==> src/rtl/mips_pkg.sv <==
// Shared types and constants for the instruction-memory boot loader.
package mips_pkg;

  typedef enum logic [2:0] {
    IDLE   = 3'd0,
    LEN_HI = 3'd1,
    LEN_LO = 3'd2,
    DATA   = 3'd3,
    DONE   = 3'd4,
    ERROR  = 3'd5
  } loader_state_t;

  localparam int BYTES_PER_WORD = 4;

endpackage

==> src/rtl/byte_packer.sv <==
// Packs a byte stream big-endian into 32-bit words; word_valid pulses on the byte completing a word.
module byte_packer
  import mips_pkg::*;
(
  input  logic        clk,
  input  logic        rst,
  input  logic        clear,
  input  logic        byte_valid,
  input  logic [7:0]  byte_data,
  output logic        word_valid,
  output logic [31:0] word_data
);

  logic [23:0] shift_q;
  logic [1:0]  count_q;

  // The completing byte is combined directly so the word is ready in its own handshake cycle.
  assign word_valid = byte_valid && (count_q == 2'(BYTES_PER_WORD - 1));
  assign word_data  = {shift_q, byte_data};

  always_ff @(posedge clk) begin
    if (rst || clear) begin
      shift_q <= '0;
      count_q <= '0;
    end else if (byte_valid) begin
      shift_q <= {shift_q[15:0], byte_data};
      count_q <= count_q + 2'd1;
    end
  end

endmodule

==> src/rtl/instr_loader.sv <==
// Boot-time loader: receives a length-prefixed byte image and writes it word by word into
// instruction memory, holding the CPU in reset until the whole image has landed.
module instr_loader
  import mips_pkg::*;
#(
  parameter int ADDR_WIDTH  = 32,
  parameter int INSTR_WIDTH = 32,
  parameter int ADDR_SIZE   = 1024
) (
  input  logic                   clk,
  input  logic                   rst,
  input  logic                   start,
  input  logic                   in_valid,
  input  logic [7:0]             in_data,
  output logic                   in_ready,
  output logic                   mem_write_en,
  output logic [ADDR_WIDTH-1:0]  mem_write_addr,
  output logic [INSTR_WIDTH-1:0] mem_write_data,
  output logic                   cpu_rst,
  output logic                   busy,
  output logic                   done,
  output logic                   error
);

  localparam int unsigned MAX_WORDS = ADDR_SIZE / BYTES_PER_WORD;

  // Byte handshake: a byte moves on a cycle where in_valid and in_ready are both high;
  // in_ready is a registered copy of "state is LEN_HI, LEN_LO or DATA".
  loader_state_t state_q, state_d;
  logic [7:0]    len_hi_q;
  logic [15:0]   len_q;
  logic [15:0]   word_cnt_q;
  logic [15:0]   len_rx;
  logic          start_ok;
  logic          byte_fire;
  logic          data_fire;
  logic          last_word;
  logic          word_valid;
  logic [31:0]   word_data;

  assign start_ok  = start && (state_q inside {IDLE, DONE, ERROR});
  assign byte_fire = in_valid && in_ready;
  assign data_fire = byte_fire && (state_q == DATA);
  assign len_rx    = {len_hi_q, in_data};
  assign last_word = (word_cnt_q + 16'd1) == len_q;

  byte_packer u_packer (
    .clk        (clk),
    .rst        (rst),
    .clear      (start_ok),
    .byte_valid (data_fire),
    .byte_data  (in_data),
    .word_valid (word_valid),
    .word_data  (word_data)
  );

  always_comb begin
    state_d = state_q;
    case (state_q)
      IDLE, DONE, ERROR: if (start) state_d = LEN_HI;
      LEN_HI:            if (byte_fire) state_d = LEN_LO;
      LEN_LO: begin
        if (byte_fire) begin
          if (len_rx == 16'd0)                 state_d = DONE;
          else if (32'(len_rx) > MAX_WORDS)    state_d = ERROR;
          else                                 state_d = DATA;
        end
      end
      DATA:              if (word_valid && last_word) state_d = DONE;
      default:           state_d = IDLE;
    endcase
  end

  // Status outputs are registered from the next state so they change on the same edge as the FSM.
  always_ff @(posedge clk) begin
    if (rst) begin
      state_q        <= IDLE;
      len_hi_q       <= '0;
      len_q          <= '0;
      word_cnt_q     <= '0;
      in_ready       <= 1'b0;
      mem_write_en   <= 1'b0;
      mem_write_addr <= '0;
      mem_write_data <= '0;
      cpu_rst        <= 1'b1;
      busy           <= 1'b0;
      done           <= 1'b0;
      error          <= 1'b0;
    end else begin
      state_q      <= state_d;
      in_ready     <= state_d inside {LEN_HI, LEN_LO, DATA};
      busy         <= state_d inside {LEN_HI, LEN_LO, DATA};
      done         <= (state_d == DONE);
      error        <= (state_d == ERROR);
      cpu_rst      <= (state_d != DONE);
      mem_write_en <= 1'b0;

      if (start_ok) begin
        word_cnt_q <= '0;
        len_q      <= '0;
      end
      if (state_q == LEN_HI && byte_fire) len_hi_q <= in_data;
      if (state_q == LEN_LO && byte_fire) len_q <= len_rx;

      if (data_fire && word_valid) begin
        mem_write_en   <= 1'b1;
        mem_write_addr <= ADDR_WIDTH'({word_cnt_q, 2'b00});
        mem_write_data <= INSTR_WIDTH'(word_data);
        word_cnt_q     <= word_cnt_q + 16'd1;
      end
    end
  end

endmodule

==> config.mk <==
export PLATFORM = asap7
export DESIGN_NAME = instr_loader
export DESIGN_NICKNAME = d
export VERILOG_FILES = /design/src/rtl/mips_pkg.sv /design/src/rtl/byte_packer.sv /design/src/rtl/instr_loader.sv
export SDC_FILE = /design/constraint.sdc
export NUM_CORES = 1
export LEC_CHECK = 0
export BUFFER_PORTS_ARGS = -buffer_cell BUFx2_ASAP7_75t_R
export CAP_MARGIN = 40
export CORE_ASPECT_RATIO = 1.25
export CORE_MARGIN = 1
export CORE_UTILIZATION = 35
export CORNER = TC
export DETAILED_ROUTE_END_ITERATION = 8
export PLACE_DENSITY = 0.59
export SYNTH_ARGS = -nofsm -noshare
export SYNTH_HDL_FRONTEND = slang
export SYNTH_SLANG_ARGS = --single-unit
==> constraint.sdc <==
# times in ps, capacitances in fF
create_clock -name clk -period 420 [get_ports clk]
set_input_delay 21 -clock clk [delete_from_list [all_inputs] [get_ports clk]]
set_output_delay 21 -clock clk [all_outputs]
set_load 1 [all_outputs]
Word level (Yosys, flattened, before mapping). Index checks and enable logic that the tools add are counted.

Reduce and logical (&&, ||, !) cells: 16. Magnitude comparators: 1. Add/subtract/negate cells: 2. Equal/unequal tests: 13. Mux-type cells: 11.

Operator list (count): 16-bit two-way mux (3); 3-bit two-way mux (6); 16-bit by 1-bit adder with 16-bit output (second input constant) (1); 16-bit == test (1); 16-bit by 9-bit > comparator with 1-bit output (second input constant) (1); 16-bit logical NOT (1); 3-bit by 2-bit == test with 1-bit output (second input constant) (4); 3-bit == test (second input constant) (4); 3-bit one-hot mux with 4 select lines (1); 1-bit logical AND (8); 3-bit by 1-bit == test with 1-bit output (second input constant) (2); 3-bit nonzero test (2); 2-bit nonzero test (2); 3-bit logical NOT (1); 3-bit inequality test (second input constant) (1); 3-bit OR reduction (1); 2-bit by 1-bit adder with 2-bit output (second input constant) (1); 2-bit == test (second input constant) (1); 1-bit logical OR (1); 1-bit two-way mux (1).

Input bits: 12. Register bits: 122. Output and inout port bits: 70. Logic and storage cells: 56.

Logic depth before layout (Yosys ltp). Gate-level depths: netlist of the first run.

Word-level depth: 8. Depth in mapped cells: 9. Mapped depth without buffers: 6.

Modules after synthesis. From an unflattened synthesis of the first run, not the netlist that was laid out.

Cell total of the unflattened synthesis: 666. Area total of the unflattened synthesis: 84.783 um^2.

By module, submodules not included: instr_loader (cells each 543, sequential area each 27.994 um^2, times used 1, area an instance 68.643 um^2); byte_packer (cells each 123, sequential area each 7.582 um^2, times used 1, area an instance 16.140 um^2).

Worst setup path after synthesis of the first run. OpenSTA, ideal clock, no wires.

Kind: reg-to-reg. Start: register word_cnt_q[2]. End: register busy. Setup slack: 44.3 ps. Library setup time: 6.8 ps. Stages on the path, launching flop included: 9. Arrival time: 369.0 ps. Path buffers: 2. Data required time: 413.2 ps. Period minus slack after synthesis: 375.7 ps. Cell sequence: DFFHQNx1 OR5x1 BUFx6f OR5x1 XNOR2x1 AO21x1 OR5x1 BUFx3 OA211x2.

Longest elaborated chain between the ends: 7. Elaborated cells between the ends (all ways): 9. Those cells by class: 1 x add/sub; 4 x eq/ne; 2 x mux; 2 x reduce/logical.

Ends and longest elaborated chain: from (decl) (line instr_loader.sv:32) `logic [15:0] word_cnt_q;`; from (signal assigned) (line instr_loader.sv:109) `word_cnt_q <= word_cnt_q + 16'd1;`; 16-bit by 1-bit adder with 16-bit output (*) (line instr_loader.sv:45) `assign last_word = (word_cnt_q + 16'd1) == len_q;`; 16-bit == test (*) (line instr_loader.sv:45); 1-bit logical AND (*) (line instr_loader.sv:69) `DATA: if (word_valid && last_word) state_d = DONE;`; 3-bit two-way mux (*) (line instr_loader.sv:69); 3-bit one-hot mux with 4 select lines (*) (line instr_loader.sv:59) `case (state_q)`; 3-bit by 1-bit == test with 1-bit output or 3-bit by 2-bit == test with 1-bit output (tied branches) (line instr_loader.sv:92) `busy <= state_d inside {LEN_HI, LEN_LO, DATA};`; 3-bit nonzero test (*) (line instr_loader.sv:92); to (signal assigned) (line instr_loader.sv:92); to (decl) (line instr_loader.sv:20) `output logic busy,`.

Every way passes the cells marked *; elsewhere a longest branch is shown, timed or not. A chain may end at the register's enable or synchronous reset.

Worst setup path after layout of the first run.
Start: register word_cnt_q[4]. End: register busy.

Same word-level chain as after synthesis.

==> qor.yml, run 1 <==
outcome:
  status: "finished, final reports clean"
clock_tree:
  cts_hold_buf: 20
  clockBufferDepth: 2
  cts_buffers: 17
  path_clk_slew_ps: 15
  clock-sinks: 122
  cts-htree-levels: 4
  tritoncts: "built"
  clk_latency_ps: 84
  cts_setup_buffers: 0
  root_buffer: "BUFx4"
  cts_resized: 0
power_and_ir_drop:
  pwr_density_cell_nw_per_um2: 8656
  ir_drop_v: 0.003077
  p_leak_nw: 97.36
  fin_total_pwr_mw: 0.8390
placement:
  hpwl_um: 1095
  numPlacedInstances: 810
  io_buffers: 65
  pre_cts_ws_ps: 32.19
  gp_congestion: 0.5429
  placed_cell_area_um2: 89.65
route:
  drt_iter0_drc: 142
  drc: 0
  wl_um: 1677
  wl_per_cell_um: 1.945
  vias: 5689
  drt_first_pass_iters: 3
  ant_nets: 0
  viasPerCell: 6.600
sta:
  relSlewSlack_pct: 46.46
  setup_viol: 0
  rsz0062_at_grt: "false"
  finalSetupTns_ps: 0
  fin_ws_ps: 25.52
  layout_worst_path_cycle_share_pct: 93.92
  worst_pin_slew_ps: 171.3
  max_freq_mhz: 2535
  whs_ps: 8.635
  fin_crit_ps: 394.5
  drv_slew: 0
  fin_worst_skew_ps: 5.846
  hold_viol: 0
yosys:
  ys_warn_count: 1
  post-synth-top-area-cell: "DFFHQNx1"
  yosys-top-cells-area: "DFFHQNx1 42%, OA211x2 11%, NAND2x1 10%, BUFx2 5.5%, INVx1 4.6%"
  syn-instance-count: 656
  synth_seq_area_share_pct: 42.24
  ys_ff_latch: 122
  synth.distinct_cells: 31
  synth_area_um2: 84.21
  synth_top_cell_area_share_pct: 42.24
  syn_avg_cell_area_um2: 0.1284
floorplan:
  die_w_um: 15.87
  die_y_um: 19.34
  start_util_pct: 35.81
  coreArea_um2: 235.1
  io_pins: 82
  dieArea_um2: 307.1
  rows: 63
cells_and_area:
  layout_common_cells: "122 x DFFHQNx1, 97 x NAND2x1, 89 x INVx1, 85 x BUFx2, 79 x OA211x2"
  num-fill-cells: 1151
  area_growth_pct: 15.10
  mostFrequentLayoutCell: "DFFHQNx1"
  final_nets: 735
  n_antenna_cell: 0
  fin_area_um2: 96.93
  drive_above_1_share_pct: 36.55
  final_cells: 862
  fin_util_pct: 41.22
worst_setup_path:
  cpMostUsedCell: "OR5x1"
  crit_chain: "OR5x1, OR3x2, AND3x1, OR5x1, OR5x1, OA211x2"
  worstPathRequired_ps: 496
  cpPeakStageDelay_ps: 78
  cp_slowest_cell: "OR5x1"
  arrival_ps: 470
  end_kind: "flop"
  crit_fanout: 8
  start_kind: "flop"
  crit_type: "flop to flop"
min_path:
  hold_path_class: "input pin to flop"
grt:
  grt_max_degree: 73
  grt_first_pass_wirelength_um: 2659
  overflow: 0
  grt_pass1_vias: 5360
  track_usage_pct: 6.807
run:
  cap_violations: 0
## power breakdown
part           total (mW)  internal (mW)  switching, mW
registers           0.361          0.355        0.00650
logic              0.0613         0.0228         0.0384
clock network       0.416          0.259          0.157
total               0.839          0.637          0.202
## cells in the mapped netlist
cell        n
AOI211x1    2
NOR3x1      4
OR4x1      11
TIELOx1     1
XNOR2x1     1
OR2x2       7
DFFHQNx1  122
AO21x1     15
AO22x1      1
AOI221x1    1
AO211x2     1
AOI21x1    22
BUFx3       1
NAND3x1     3
AND4x1      8
NAND2x1    97
NOR2x1     14
XNOR2x2    11
OA21x2     24
OR3x2       1
BUFx2      63
AND2x2      7
BUFx6f      2
AO221x1     2
AND3x1      6
INVx1      89
OR5x1       7
OR3x1      36
OA211x2    79
XOR2x2      8
OAI21x1    10
## worst max-delay path: cells and delay by family (launching register included)
kind            cells  cell delay (ps)
simple gates        5              268
flops               1               64
compound gates      1               52
## routing by layer
| layer | track usage, % | wire length (um) | vias to the layer above |
|---|---|---|---|
| M7 | 0 | 0 | - |
| M6 | 0 | 0 | 0 |
| M5 | 1.926 | 44 | 0 |
| M4 | 2.327 | 114 | 59 |
| M3 | 13.12 | 810 | 242 |
| M2 | 15.95 | 707 | 3093 |
| M1 | - | - | 2295 |
## final timing paths
kind | slack (ps) | end | startpoint | cells past startpoint
setup / recovery | 26 | busy | word_cnt_q[4] | 6
setup reg to reg | 26 | busy | word_cnt_q[4] | 6
hold / removal | 9 | len_q[2] | in_data[2] | 5
hold reg to reg | 69 | len_q[3] | len_q[3] | 2
## sequential cells by signal, indices dropped and copies added, names as in the netlist, 2 cells and up
signal            count
len_q                16
u_packer.count_q      2
word_cnt_q           16
len_hi_q              8
u_packer.shift_q     24
mem_write_data       32
state_q               3
mem_write_addr       16
## logic make-up (layout without fill, tap and decap cells)
kind of cell    Yosys count  count (layout)  synth area share, %
compound gates          157             157                21.28
xor+xnor                 20              20                3.826
other cells               1              16              0.05194
buf+inv                 155             220                10.53
simple gates            201             201                22.07
flops                   122             122                42.24
## cell type report
type	count	area [um2]	area share [%]
multi-input combinational	378	39.73	40.99
clock buffer	23	4.972	5.129
inverter	89	3.893	4.016
tap	126	3.674	3.791
tie	16	0.6998	0.7220
sequential	122	35.58	36.70
clock inverter	9	0.8456	0.8724
timing repair buffer	99	7.538	7.777
(Power assumes the default switching activity.)
==> run 2: changes to the inputs <==
--- a/config.mk
+++ b/config.mk
@@ -15,4 +15,6 @@
 export PLACE_DENSITY = 0.59
 export SYNTH_ARGS = -nofsm -noshare
 export SYNTH_HDL_FRONTEND = slang
+export SYNTH_HIERARCHICAL = 1
+export SYNTH_MINIMUM_KEEP_SIZE = 0
 export SYNTH_SLANG_ARGS = --single-unit
==> qor.yml, run 2 <==
cells_and_area:
  drive_above_1_share_pct: 37.50  # +0.95 points
  n_antenna_cell: 0  # unchanged
  reg_top3: "mem_write_data (32), u_packer/shift_q (24)"
  layout_common_cells: "122 x DFFHQNx1, 97 x INVx1, 85 x BUFx2, 79 x OA211x2, 59 x NAND2x1"
  final_nets: 751  # +2.2%
  largest_reg_flops: 32  # unchanged
  num-fill-cells: 1157  # +0.52%
  top_register: "mem_write_data"
  area_growth_pct: 16.41
  mostFrequentLayoutCell: "DFFHQNx1"
  fin_util_pct: 41.15  # -0.066 points
power_and_ir_drop:
  ir_drop_v: 0.003550  # +15%
  p_leak_nw: 102.5  # +5.3%
  seq_power_share_pct: 41.8  # -1.3 points
  power.switching_mw: 0.1896  # -6.2%
  p_clk_share_pct: 53.9  # +4.3 points
  pwr_density_cell_nw_per_um2: 8482  # -2.0%
  switching_share_pct: 22.66  # -1.4 points
  combPwrFrac_pct: 4.3  # -3.0 points
  p_int_mw: 0.6473  # +1.7%
placement:
  gp_congestion: 0.5350  # -1.5%
  pre_cts_ws_ps: 9.976  # -22.22 ps
  io_buffers: 65  # unchanged
  hpwl_um: 1216  # +11%
clock_tree:
  path_clk_slew_ps: 16  # +2 ps
  root_buffer: "BUFx4"
  cts-htree-levels: 4  # unchanged
  tritoncts: "built"
  cts_buffers: 17  # unchanged
  clock-sinks: 122  # unchanged
  clockBufferDepth: 2  # unchanged
  clk_latency_ps: 83  # about the same
sta:
  hold_viol: 0  # unchanged
  fin_crit_ps: 411.5  # +17.06 ps
  setup_viol: 0  # unchanged
  worst_pin_slew_ps: 164.0  # -7.339 ps
  relSlewSlack_pct: 48.76  # +2.3 points
  fin_worst_skew_ps: 5.536  # -0.3098 ps
  fin_ws_ps: 8.465  # -17.06 ps
  max_freq_mhz: 2430  # -4.1%
  drv_slew: 0  # unchanged
  layout_worst_path_cycle_share_pct: 97.98  # +4.1 points
worst_setup_path:
  crit_fanout: 6  # -2
  worstPathRequired_ps: 495  # about the same
  cp_slowest_cell: "OR5x2"
  arrival_ps: 487  # +17 ps
  worstSetupStartpoint: "word_cnt_q[0]"
  crit_type: "flop to flop"
  crit_chain: "OR5x2, BUFx6f, OR3x1, XNOR2x2, OR5x1, OR5x1, OA21x2, OR3x1"
  timing.rr.start: "word_cnt_q[0]"
  end_kind: "flop"
  cpPeakStageDelay_ps: 71  # -8 ps
  start_kind: "flop"
floorplan:
  start_util_pct: 35.35  # -0.46 points
  die_y_um: 19.40  # +0.29%
  dieArea_um2: 308.8  # +0.59%
  die_w_um: 15.92  # +0.29%
  coreArea_um2: 239.8  # +2.0%
  rows: 64  # +1.6%
  io_pins: 82  # unchanged
yosys:
  synth_area_um2: 84.78  # +0.68%
  synthTopCellsByCount: "122 x DFFHQNx1, 99 x INVx1, 79 x OA211x2"
  yosys-top-cells-area: "DFFHQNx1 42%, OA211x2 11%, NAND2x1 6.1%, BUFx2 5.7%, AO21x1 5.7%"
  synth-adder-area-share_pct: 0  # unchanged
  synth.distinct_cells: 31  # unchanged
  synth_compound_area_share_pct: 23.28  # +2.0 points
  dominantRegCellSynth: "DFFHQNx1"
  post-synth-top-area-cell: "DFFHQNx1"
  ys_warn_count: 33  # +32
  syn-instance-count: 666  # +1.5%
  synthMostInstantiatedCell: "DFFHQNx1"
  synth_comb_area_leader: "compound AO/OA/AOI/OAI gates"
  synth_top_cell_area_share_pct: 41.96  # -0.28 points
  ys_ff_latch: 122  # unchanged
  synth_xor_area_share_pct: 4.781  # +0.95 points
  syn_avg_cell_area_um2: 0.1273  # -0.84%
  ys_async_sr_fraction_pct: 0  # unchanged
  synth_seq_area_share_pct: 41.96  # -0.28 points
  synth-simple-area-share_pct: 17.54  # -4.5 points
route:
  vias: 5840  # +2.7%
  drt_first_pass_iters: 4  # +1
  drt_iter0_drc: 129  # -9.2%
  ant_nets: 0  # unchanged
  drc: 0  # unchanged
  wl_um: 1754  # +4.6%
  viasPerCell: 6.636  # +0.55%
  wl_per_cell_um: 1.993  # +2.5%
min_path:
  hold_path_class: "input pin to flop"
  hold_start: "in_data[4]"
grt:
  grt_first_pass_wirelength_um: 2770  # +4.2%
  grt_max_degree: 81  # +11%
  grt_pass1_vias: 5544  # +3.4%
  track_usage_pct: 7.036  # +0.23 points
  overflow: 0  # unchanged
run:
  cap_violations: 0  # unchanged
outcome:
  status: "finished, final reports clean"
==> run 2: cell count changes after synthesis, moves of 4 or more <==
cell,previous run,this run
AO21x1,15,55
AO32x1,0,5
OAI21x1,10,2
NAND2x1,97,59
NOR2x1,14,20
AND3x1,6,13
AOI21x1,22,18
INVx1,89,99
AND4x1,8,1
==> run 2: path summary, 6_finish.rpt <==
| kind | endpoint | slack (ps) | cells past startpoint |
|---|---|---|---|
| worst min register to register | mem_write_addr[12] | 68 | 2 |
| worst max register to register | cpu_rst | 8 | 8 |
| worst min-delay path | len_q[4] | 5 | 5 |
| worst max-delay path | cpu_rst | 8 | 8 |
==> run 2: critical path: cells and delay by family (launching register included) <==
family	cells	cell delay [ps]
and+or+nand+nor	5	250
DFF	1	55
AOI/OAI and AO/OA	1	37
xor gates and xnor gates	1	33
buffers and inverters	1	28
==> run 2: power by group through the flow <==
stage | combinational (mW) | sequential (mW) | clock (mW)
global route | 0.0377 | 0.349 | 0.466
finish | 0.0358 | 0.350 | 0.451
global placement | 0.0316 | 0.361 | 0
floorplan | 0.0289 | 0.361 | 0
detailed placement | 0.0319 | 0.361 | 0
CTS | 0.0356 | 0.350 | 0.456
==> run 2: cell type report <==
cell class | instances | area (um2) | share of cell area (%)
flip-flops and latches | 122 | 35.58 | 36.05
multi-input cells | 371 | 38.86 | 39.37
clock inverters | 10 | 1.254 | 1.270
well taps | 128 | 3.732 | 3.782
tie cells | 16 | 0.6998 | 0.7091
repair buffers | 111 | 8.704 | 8.820
inverters | 100 | 4.549 | 4.609
clock buffers | 22 | 5.322 | 5.392
==> run 2: metal layers <==
layer,routed length (um),vias up,track usage (%)
M7,0,-,0
M6,0,0,0
M5,69,0,2.710
M4,94,72,1.789
M3,907,250,14.57
M2,682,3179,15.11
M1,-,2339,-
==> run 2: kinds of logic (layout without fill, tap and decap cells) <==
kind of cell           count (synthesis)  count (layout)
AO/OA/AOI/OAI                        184             184
buffers and inverters                172             243
AND/OR/NAND/NOR                      162             162
flip-flops                           122             122
XOR/XNOR                              25              25
other                                  1              16
==> run 2: repair_timing <==
action                                  CTS  global route
setup buffers                             0             3
endpoints found under the setup margin    0             7
endpoints found under the hold margin    43             0
resized for setup                         0             4
hold buffers                             20             0
==> run 2: through the flow <==
stage / power, mW / cell area, um2 / hold WS (ps) / setup TNS, ps / std cells
after CTS: 0.8413 / 98.34 / 1.905 / 0 / 877
after global routing: 0.8535 / 98.69 / 0.05893 / -0.05623 / 880
final: 0.8371 / 98.69 / 5.323 / 0 / 880
after floorplan: 0.3895 / 85.91 / 31.00 / 0 / 681
after detailed placement: 0.3929 / 90.31 / 57.82 / 0 / 825
after global placement: 0.3926 / 90.31 / 57.55 / 0 / 825
==> run 3: changes to the inputs <==
--- a/config.mk
+++ b/config.mk
@@ -8,7 +8,7 @@
 export BUFFER_PORTS_ARGS = -buffer_cell BUFx2_ASAP7_75t_R
 export CAP_MARGIN = 40
 export CORE_ASPECT_RATIO = 1.25
-export CORE_MARGIN = 1
+export CORE_MARGIN = 0.5
 export CORE_UTILIZATION = 35
 export CORNER = TC
 export DETAILED_ROUTE_END_ITERATION = 8
==> qor.yml, run 3 (same netlist as run 2, synthesis figures left out) <==
outcome:
  status: "finished, final reports clean"
grt:
  track_usage_pct: 7.868  # +0.83 points
  overflow: 0  # unchanged
  grt_pass1_vias: 5631  # +1.6%
  grt_first_pass_wirelength_um: 2770  # unchanged
  grt_max_degree: 81  # unchanged
worst_setup_path:
  end_kind: "flop"
  crit_fanout: 6  # unchanged
  start_kind: "flop"
  arrival_ps: 485  # -2 ps
  reg2reg_setup_slack_ps: 12  # +4 ps
  crit_type: "flop to flop"
  worstPathRequired_ps: 497  # +2 ps
route:
  vias: 5909  # +1.2%
  viasPerCell: 6.700  # +0.95%
  wl_um: 1714  # -2.3%
  ant_nets: 0  # unchanged
  drt_first_pass_iters: 2  # -2
  wl_per_cell_um: 1.943  # -2.5%
  drt_iter0_drc: 152  # +18%
  drc: 0  # unchanged
cells_and_area:
  reg_top3: "mem_write_data (32), u_packer/shift_q (24)"
  drive_above_1_share_pct: 37.40  # -0.099 points
  area_growth_pct: 17.40
  largest_reg_flops: 32  # unchanged
  mostFrequentLayoutCell: "DFFHQNx1"
  final_nets: 753  # +0.27%
  num-fill-cells: 1222  # +5.6%
  n_antenna_cell: 0  # unchanged
  layout_common_cells: "122 x DFFHQNx1, 98 x INVx1, 86 x BUFx2, 79 x OA211x2, 59 x NAND2x1"
  fin_util_pct: 41.51  # +0.35 points
  top_register: "mem_write_data"
  multi_input_area_um2: 38.84  # about the same
  regArea_um2: 35.58  # unchanged
sta:
  fin_crit_ps: 407.6  # -3.950 ps
  finalSetupTns_ps: 0  # unchanged
  rsz0062_at_grt: "false"
  relSlewSlack_pct: 46.98  # -1.8 points
  worst_pin_slew_ps: 169.7  # +5.685 ps
  layout_worst_path_cycle_share_pct: 97.04  # -0.94 points
  fin_worst_skew_ps: 5.661  # +0.1252 ps
  drv_slew: 0  # unchanged
  max_freq_mhz: 2453  # +0.97%
  hold_viol: 0  # unchanged
  setup_viol: 0  # unchanged
floorplan:
  die_y_um: 18.40  # -5.2%
  dieArea_um2: 274.5  # -11%
  io_pins: 82  # unchanged
  rows: 64  # unchanged
  coreArea_um2: 239.8  # unchanged
  start_util_pct: 35.35  # unchanged
  die_w_um: 14.92  # -6.3%
clock_tree:
  clockBufferDepth: 2  # unchanged
  root_buffer: "BUFx4"
  cts-htree-levels: 4  # unchanged
  clock-sinks: 122  # unchanged
  cts_buffers: 17  # unchanged
  cts_resized: 0  # unchanged
  clk_latency_ps: 85  # +2 ps
  path_clk_slew_ps: 15  # -2 ps
  tritoncts: "built"
power_and_ir_drop:
  p_leak_nw: 104.3  # +1.8%
  pwr_density_cell_nw_per_um2: 9062  # +6.8%
  ir_drop_v: 0.002716  # -23%
run:
  cap_violations: 0  # unchanged
placement:
  gp_congestion: 0.5322  # -0.52%
  io_buffers: 65  # unchanged
  hpwl_um: 1178  # -3.1%
min_path:
  hold_path_class: "input pin to flop"
run 3: timing repair:
item / in CTS / in global routing
endpoints found under the setup margin: 0 / 1
hold buffers: 20 / 0
setup buffers: 0 / 1
hold endpoints to repair: 44 / 0
run 3: per-stage QoR:
| stage | area (um2) | hold WS [ps] | total power, mW | std cells | setup WS (ps) |
|---|---|---|---|---|---|
| 6_report | 99.54 | 4.854 | 0.9020 | 882 | 12.42 |
| 3_5_place_dp | 90.60 | 58.97 | 0.3926 | 829 | 15.23 |
| 2_1_floorplan | 85.91 | 31.00 | 0.3895 | 681 | 3.485 |
| 5_1_grt | 99.54 | 0.9604 | 0.9168 | 882 | 0.5239 |
| 4_1_cts | 99.45 | 1.979 | 0.9043 | 881 | 10.63 |
| 3_3_place_gp | 90.60 | 59.62 | 0.3920 | 829 | 20.63 |
run 3: area by class of cell:
class	count	area share, %
timing repair buffer	113	8.803
tap	128	3.750
inverter	100	4.555
multi-input combinational	371	39.02
tie	16	0.7031
sequential	122	35.74
clock inverter	1	0.07324
clock buffer	31	7.353
run 3: critical path, cell delays in order, from the launching register on:
cell and delay (ps):
DFFHQNx1 54, OR5x1 68, BUFx3 29, OR4x1 46
XNOR2x1 25, OR5x1 46, OR5x1 63, OA21x2 37
OR3x1 31
run 3: power breakdown:
| part | total [mW] | internal (mW) | switching, mW | leakage, nW |
|---|---|---|---|---|
| logic | 0.0351 | 0.0128 | 0.0222 | 66.4 |
| registers | 0.351 | 0.349 | 0.00175 | 26.7 |
| clock network | 0.516 | 0.370 | 0.147 | 11.3 |
| total | 0.902 | 0.731 | 0.170 | 104 |
run 3: path summary, 6_finish.rpt:
| kind | end | from | cells past startpoint |
|---|---|---|---|
| worst max-delay path | cpu_rst | word_cnt_q[0] | 8 |
| worst min-delay path | len_q[7] | in_data[7] | 5 |
| worst max register to register | cpu_rst | word_cnt_q[0] | 8 |
| worst min register to register | mem_write_addr[17] | mem_write_addr[17] | 2 |
run 3: per-layer routing:
layer,part of all wire (%),GRT usage [%],wire length (um)
M6,0,0,0
M5,3.0,2.620,51
M2,38,16.55,653
M7,0,0,0
M4,6.4,2.424,110
M3,52,16.57,898
